--- config.mk ---
export PLATFORM = ihp-sg13g2
export DESIGN_NAME = fp32_alu
export DESIGN_NICKNAME = d
export VERILOG_FILES = /design/src/rtl/fp32_alu.sv
export SDC_FILE = /design/constraint.sdc
export NUM_CORES = 2
export LEC_CHECK = 0
export ABC_AREA = 1
export BUFFER_PORTS_ARGS = -buffer_cell sg13g2_buf_2
export CAP_MARGIN = 10
export CORE_MARGIN = 25
export CORE_UTILIZATION = 40
export CTS_BUF_LIST = sg13g2_buf_16
export CTS_CLUSTER_DIAMETER = 120
export DETAILED_ROUTE_END_ITERATION = 8
export GPL_TIMING_DRIVEN = 1
export PLACE_DENSITY_LB_ADDON = 0.3
export SYNTH_ARGS = -nofsm -noshare
export SYNTH_HDL_FRONTEND = slang
export SYNTH_SLANG_ARGS = --single-unit
--- constraint.sdc ---
create_clock -name clk -period 8.35 [get_ports clk]
set_input_delay 2.505 -clock clk [delete_from_list [all_inputs] [get_ports clk]]
set_output_delay 2.505 -clock clk [all_outputs]
set_load 0.01 [all_outputs]
--- src/rtl/fp32_alu.sv ---
// Purpose: single-precision add/sub/mul/div ALU, truncating, denormals flushed to zero.
// Latency: 1 cycle, operands sampled on the rising edge, outputs registered and held.
// Backpressure: none; a new operation may be issued every cycle.
// Build option: define ALU_DIV_EN to include the divider, otherwise opcode 011 is reserved.
module fp32_alu (
    input  logic        clk,
    input  logic        rst,
    input  logic [31:0] A,
    input  logic [31:0] B,
    input  logic [2:0]  operation,
    output logic [31:0] Result,
    output logic        Exception,
    output logic        Overflow,
    output logic        Underflow
);
    localparam logic [2:0]  OP_ADD = 3'b000;
    localparam logic [2:0]  OP_SUB = 3'b001;
    localparam logic [2:0]  OP_MUL = 3'b010;
    localparam logic [2:0]  OP_DIV = 3'b011;
    localparam logic [31:0] QNAN   = 32'h7FC00000;
`ifdef ALU_DIV_EN
    localparam logic DIV_EN = 1'b1;
`else
    localparam logic DIV_EN = 1'b0;
`endif

    // Operand fields; exponent 0 means zero (denormals flushed), 255 means NaN/Inf.
    logic        sa, sb, sbe, za, zb, ia, ib;
    logic [7:0]  ea, eb;
    logic [23:0] ma, mb;
    assign sa  = A[31];
    assign sb  = B[31];
    assign sbe = sb ^ (operation == OP_SUB);
    assign ea  = A[30:23];
    assign eb  = B[30:23];
    assign za  = (ea == 8'd0);
    assign zb  = (eb == 8'd0);
    assign ia  = (ea == 8'hFF);
    assign ib  = (eb == 8'hFF);
    assign ma  = {1'b1, A[22:0]};
    assign mb  = {1'b1, B[22:0]};

    // Returns the left shift that brings the leading 1 of v to bit 23.
    function automatic logic [4:0] lzc(input logic [23:0] v);
        lzc = 5'd0;
        for (int i = 0; i < 24; i++)
            if (v[i]) lzc = 5'(23 - i);
    endfunction

    logic               s_big, add_s, add_z;
    logic [7:0]         e_big, e_sml, e_dif;
    logic [23:0]        m_big, m_sml, m_aln, m_dif, add_m;
    logic [24:0]        m_sum;
    logic [4:0]         lz;
    logic signed [9:0]  add_e;

    // Add/sub: order by magnitude, align the smaller operand, then add or subtract and normalize.
    always_comb begin
        if ({eb, mb} > {ea, ma}) begin
            e_big = eb; m_big = mb; s_big = sbe;
            e_sml = ea; m_sml = ma;
        end else begin
            e_big = ea; m_big = ma; s_big = sa;
            e_sml = eb; m_sml = mb;
        end
        e_dif = e_big - e_sml;
        m_aln = (e_dif > 8'd23) ? 24'd0 : (m_sml >> e_dif);
        m_sum = {1'b0, m_big} + {1'b0, m_aln};
        m_dif = m_big - m_aln;
        lz    = lzc(m_dif);
        add_s = s_big;
        add_z = 1'b0;
        add_m = 24'd0;
        add_e = 10'sd0;
        if (sa == sbe) begin
            if (m_sum[24]) begin
                add_m = m_sum[24:1];
                add_e = $signed({2'b00, e_big}) + 10'sd1;
            end else begin
                add_m = m_sum[23:0];
                add_e = $signed({2'b00, e_big});
            end
        end else if (m_dif == 24'd0) begin
            // Exact cancellation always yields +0.
            add_z = 1'b1;
            add_s = 1'b0;
        end else begin
            add_m = m_dif << lz;
            add_e = $signed({2'b00, e_big}) - $signed({5'b00000, lz});
        end
    end

    logic [47:0]       prod;
    logic [23:0]       mul_m;
    logic signed [9:0] mul_e;

    // Mul: full 24x24 product, keep the top 24 significant bits.
    always_comb begin
        prod  = ma * mb;
        mul_m = prod[47] ? prod[47:24] : prod[46:23];
        mul_e = $signed({2'b00, ea}) + $signed({2'b00, eb}) - 10'sd127
              + (prod[47] ? 10'sd1 : 10'sd0);
    end

`ifdef ALU_DIV_EN
    logic [24:0]       rem;
    logic [23:0]       quo, div_m;
    logic signed [9:0] div_e;

    // Div: restoring divider producing floor((mA<<23)/mB); mA < 2*mB so 24 quotient bits suffice.
    always_comb begin
        rem = {1'b0, ma};
        quo = 24'd0;
        for (int i = 23; i >= 0; i--) begin
            if (rem >= {1'b0, mb}) begin
                quo[i] = 1'b1;
                rem    = rem - {1'b0, mb};
            end
            rem = {rem[23:0], 1'b0};
        end
        div_e = $signed({2'b00, ea}) - $signed({2'b00, eb}) + 10'sd127;
        div_m = quo;
        if (!quo[23]) begin
            div_m = {quo[22:0], 1'b0};
            div_e = div_e - 10'sd1;
        end
    end
`endif

    logic [31:0]       nxt_res;
    logic              nxt_exc, nxt_ovf, nxt_unf, use_norm, s_r;
    logic signed [9:0] e_r;
    logic [23:0]       m_r;

    // Result select: exceptions first, then operand-zero shortcuts, then range check of the normal path.
    always_comb begin
        nxt_res  = 32'd0;
        nxt_exc  = 1'b0;
        nxt_ovf  = 1'b0;
        nxt_unf  = 1'b0;
        use_norm = 1'b0;
        s_r      = 1'b0;
        e_r      = 10'sd0;
        m_r      = 24'd0;
        if (ia || ib || operation[2] || (operation == OP_DIV && (!DIV_EN || zb))) begin
            nxt_exc = 1'b1;
            nxt_res = QNAN;
        end else begin
            case (operation)
                OP_ADD, OP_SUB: begin
                    if (zb)         nxt_res = {sa, za ? 31'd0 : A[30:0]};
                    else if (za)    nxt_res = {sbe, B[30:0]};
                    else if (add_z) nxt_res = 32'd0;
                    else begin
                        use_norm = 1'b1;
                        s_r = add_s; e_r = add_e; m_r = add_m;
                    end
                end
                OP_MUL: begin
                    if (za || zb) nxt_res = {sa ^ sb, 31'd0};
                    else begin
                        use_norm = 1'b1;
                        s_r = sa ^ sb; e_r = mul_e; m_r = mul_m;
                    end
                end
`ifdef ALU_DIV_EN
                OP_DIV: begin
                    if (za) nxt_res = {sa ^ sb, 31'd0};
                    else begin
                        use_norm = 1'b1;
                        s_r = sa ^ sb; e_r = div_e; m_r = div_m;
                    end
                end
`endif
                default: nxt_res = QNAN;
            endcase
            if (use_norm) begin
                if (e_r > 10'sd254) begin
                    nxt_ovf = 1'b1;
                    nxt_res = {s_r, 8'hFF, 23'd0};
                end else if (e_r < 10'sd1) begin
                    nxt_unf = 1'b1;
                    nxt_res = {s_r, 31'd0};
                end else begin
                    nxt_res = {s_r, e_r[7:0], m_r[22:0]};
                end
            end
        end
    end

    // Bits discarded by truncation and the implicit leading one.
    logic unused_bits;
    assign unused_bits = ^{prod[22:0], m_r[23]};

    // Output register; reset clears it asynchronously and holds it clear.
    always_ff @(posedge clk or posedge rst) begin
        if (rst) begin
            Result    <= 32'd0;
            Exception <= 1'b0;
            Overflow  <= 1'b0;
            Underflow <= 1'b0;
        end else begin
            Result    <= nxt_res;
            Exception <= nxt_exc;
            Overflow  <= nxt_ovf;
            Underflow <= nxt_unf;
        end
    end
endmodule

**After elaboration in Yosys (flattened, before gate mapping)**

Index checks and enable logic that the tools add are counted.

- $add $sub $neg: 8
- Multipliers: 1
- Magnitude comparators: 4
- Equal/unequal tests: 6
- Shift operators: 2
- Muxes and demuxes: 81
- Bitwise gates (word level): 2
- Reductions and logical operators: 9

Operators with widths:

| kind | count |
|---|---|
| $mux W23 | 10 |
| $mux W32 | 5 |
| $mux W5 | 24 |
| $mux W31 | 3 |
| $mux W10 | 7 |
| $pmux W32 S2 | 1 |
| $mul A24 B24 Y48 | 1 |
| $pmux W23 S2 | 1 |
| $gt A32 B32 Y1 | 1 |
| $add A24 B24 Y25 | 1 |
| $logic_not A24 Y1 | 1 |
| $mux W24 | 1 |
| $shl A24 B5 Y23 | 1 |
| $shr A24 B8 Y24 | 1 |
| $sub A24 B24 Y24 | 1 |
| $mux W1 | 23 |
| $pmux W10 S2 | 1 |
| $eq A8 B8 Y1 const B | 2 |
| $logic_not A8 Y1 | 2 |
| $mux W8 | 2 |
| $add A10 B2 Y10 | 1 |
| $gt A10 B9 Y1 const B | 1 |
| $lt A10 B2 Y1 const B | 1 |
| $sub A9 B7 Y10 const B | 1 |
| other kinds (14) | 20 |

- Register bits: 35
- Bits of input ports: 69
- Output and inout port bits: 35
- Word-level logic and storage cells: 117

**Longest topological paths before layout**

- Depth after elaboration: 43
- Depth in mapped cells: 92
- Mapped depth without buffers: 87

**Least setup slack after synthesis**

OpenSTA, ideal clock, no wires.

- Path kind: input to register
- From: in B[30]
- To: reg Result[13]
- Arrival: 7892 ps
- Slack: 340 ps
- Stages: 79
- Cells stage by stage: buf_8 > inv_4 > nor2_2 > nand2b_1 > buf_8 > nor2_1 > nand4_1 > buf_4 > nor3_2 > nand3_1 > buf_4 > nand2_2 > buf_16 > inv_16 > o21ai_1 > nand2_2 > nand2_2 > nand2_2 > (+43 left out) > nand2_2 > buf_8 > nand2_2 > nor2b_2 > nand2_2 > nand3_1 > buf_4 > nand4_1 > xnor2_1 > nand2_2 > nand2_2 > nand3_1 > nand2_2 > buf_16 > buf_16 > nor3_2 > nor2b_2 > nor2b_2

- Word-level cells in the longest chain between the ends: 43

RTL lines:

| item | RTL line | RTL |
|---|---|---|
| start, declared | 9 | `input logic [31:0] B,` |
| $gt A32 B32 Y1 | 59 | `if ({eb, mb} > {ea, ma}) begin` |
| $mux W8 | 59 |  |
| $sub A8 B8 Y8 | 66 | `e_dif = e_big - e_sml;` |
| $shr A24 B8 Y24 / $gt A8 B5 Y1 (equally long branches) | 67 | `m_aln = (e_dif > 8'd23) ? 24'd0 : (m_sml >> e_dif);` |
| $mux W24 | 67 |  |
| $sub A24 B24 Y24 | 69 | `m_dif = m_big - m_aln;` |
| $mux W5 (24 in series) | 47 | `if (v[i]) lzc = 5'(23 - i);` |
| $sub A8 B5 Y9 | 89 | `add_e = $signed({2'b00, e_big}) - $signed({5'b00000, lz});` |
| (+5 left out) | -- |  |
| $pmux W10 S2 | 149 | `case (operation)` |
| $mux W10 | 145 | `if (ia \|\| ib \|\| operation[2] \|\| (operation == OP_DIV && (!DIV_EN \|\| zb))) begin` |
| $lt A10 B2 Y1 | 181 | `end else if (e_r < 10'sd1) begin` |
| $mux W31 | 181 |  |
| $mux W31 | 178 | `if (e_r > 10'sd254) begin` |
| $mux W32 | 177 | `if (use_norm) begin` |
| $mux W32 * | 145 |  |
| via nxt_res[13] | 130 | `logic [31:0] nxt_res;` |
| end signal, assigned | 203 | `Result <= nxt_res;` |
| end, declared | 11 | `output logic [31:0] Result,` |

The timed path passes the listed nets; every way through them passes the cells marked *. The select of a mux whose other input is x is not followed.

**Worst setup path in the final report**

- From: in B[30]
- To: reg Result[5]

The elaborated chain is that of the path after synthesis.

==> metrics <==
status=finished with violations; required time worst endpoint=8400 ps; DP Wirelength=143 mm; Max stage delay on crit path=200 ps; sequential fraction of the synthesis area=0.0316; IO Count=104; WL/cell=22.7 um; antenna diode count=0; share of layout cells above drive strength 1=0.0982; via-per-instance ratio=5.52; vias in the first global route=36494; cells after synthesis=5404; WL Metal2=83.5 mm; Iteration-0 DRC Markers=2934; Syn Nets=5473; Hold WC Path Type=in2async; Die Y=418 um; Final setup viols=32; pin count of the biggest net entering global routing=9; core area=135000 um2; nets=7330; CTS tree=built; Yosys Warn Count=1; CP dominant cell by count=nand2_2; post-synthesis cell area=54300 um2; total global routing overflow=0; crit-path max FO=8; Worst Tran Pin Value=448 ps; Die X-Extent=418 um; count of unique library cells instantiated by Yosys=41; CP startpoint kind=input pin; via count=40062; first-pass GRT wire length=246 mm; Synth top cells by count=nand2_1 (1139), inv_1 (605), xor2_1 (559); Post-synth top flop=dfrbpq_1; Area contributors post-synth=nand2_1 (15%), xor2_1 (15%), xnor2_1 (13%), a21oi_1 (7.1%), inv_1 (6.1%); pre-CTS WS=-793 ps; initial core utilization=0.403; Max Clock Freq=118 MHz; Critical path destination=Result[5]; Period Utilization, post-route=1.01; Final GP Congestion=0.556; drt pass-1 iters=5; Worst-path clk slew=20 ps; final WL=165 mm; Critical Path AT=8520 ps; Synth Area per Inst=10.0 um2; hold buffer count at CTS=0; max_cap viols=0; clk sinks=35; fillers=8710; FP Rows=97; Max Transition Viols Final=0; Hold Violations, Final=0; DRC viols=0; pins over their fanout limit=0; Num CTS Buffers=9; failing checks=setup timing; CTS H-Tree Depth=3; tap cells=0; crit path time final=8470 ps; die area=175000 um2; Synth Register Bits=35; cell accounting for the most synthesized area=nand2_1; critical path endpoint category=flip-flop; RSZ-0062 raised after global routing=yes; ANT nets after route=0; Area Overhead vs Synth=27.9%; crit path kind=in2reg; Total GRT Usage=0.117; wire length on Metal4=16.6 mm; antenna violations before repair=0; slowest CP cell=nand4_1; number of port buffers=103; Critical Path Source=B[30]; top cell type's share of synthesized area=0.152; clk buf depth=2; final setup margin=-121 ps; max_slew headroom=0.821; Metal3 wire len=64.6 mm; CTS root buffer=buf_16; count leader, synth=nand2_1
layout make-up:
class	count	area [um2]	share of cell area
clock inverters	5	27.2	0.000392
repair buffers	2126	18400	0.265
flip-flops and latches	35	1710	0.0247
clock buffers	9	408	0.00588
multi-input cells	4458	45300	0.652
inverters	631	3570	0.0515
through the flow:
| stage | setup TNS (ps) | util | area [um2] | instances | hold slack (ps) |
|---|---|---|---|---|---|
| finish | -2680 | 0.515 | 69400 | 7264 | 2620 |
| global route | -18380 | 0.515 | 69400 | 7264 | 2610 |
| CTS | -8.20 | 0.502 | 67700 | 7187 | 2610 |
| detailed placement | -19740 | 0.488 | 65800 | 7043 | 2730 |
| global placement | -12710 | 0.488 | 65800 | 7041 | 2740 |
| floorplan | 0 | - | 54300 | 5404 | 2670 |
layout by cell type, fill, tap and decap left out, types with 187 or more instances in the layout:
cell type	n
buf_1	1768
o21ai_1	298
nand2b_1	187
a21oi_1	398
nand2_1	1071
buf_2	192
nor2_1	415
inv_1	602
xor2_1	559
xnor2_1	486
per-layer routing:
metal,vias up,GRT usage,part of all wire
Metal1,20548,-,-
Metal2,17661,0.300,0.51
Metal3,1826,0.169,0.39
Metal4,27,0.0117,0.10
Metal5,-,0,0.0010
cell families after synthesis:
group | Yosys count | synth area share
multiplexers | 6 | 0.00201
buffers and inverters | 911 | 0.144
flip-flops | 35 | 0.0316
XOR/XNOR | 1045 | 0.280
AO/OA/AOI/OAI | 984 | 0.179
AND/OR/NAND/NOR | 2423 | 0.365
sequential cells by signal, indices dropped and copies added (netlist names):
| register | flops |
|---|---|
| Exception | 1 |
| Overflow | 1 |
| Result | 32 |
| Underflow | 1 |
worst min path at each step:
stage / end / cells past startpoint / slack, ps
after floorplan: Exception / 0 / 2670
after global placement: Result[22] / 1 / 2740
after detailed placement: Result[26] / 1 / 2730
after CTS: Result[20] / 2 / 2610
after global routing: Result[20] / 2 / 2610
final: Result[20] / 2 / 2620
repair_timing:
item | in CTS | in global routing
pin swaps | 99 | 193
endpoints found under the setup margin | 33 | 33
setup buffers | 130 | 80
resized for setup | 90 | 179
critical path: cells and delay by family:
| family | cells | cell delay [ps] |
|---|---|---|
| simple gates | 65 | 4680 |
| xor+xnor | 1 | 120 |
| compound gates | 2 | 250 |
| buf+inv | 11 | 970 |
Power is not shown: default switching activity piles up to over one toggle a cycle in this logic, so the estimate is an artifact.
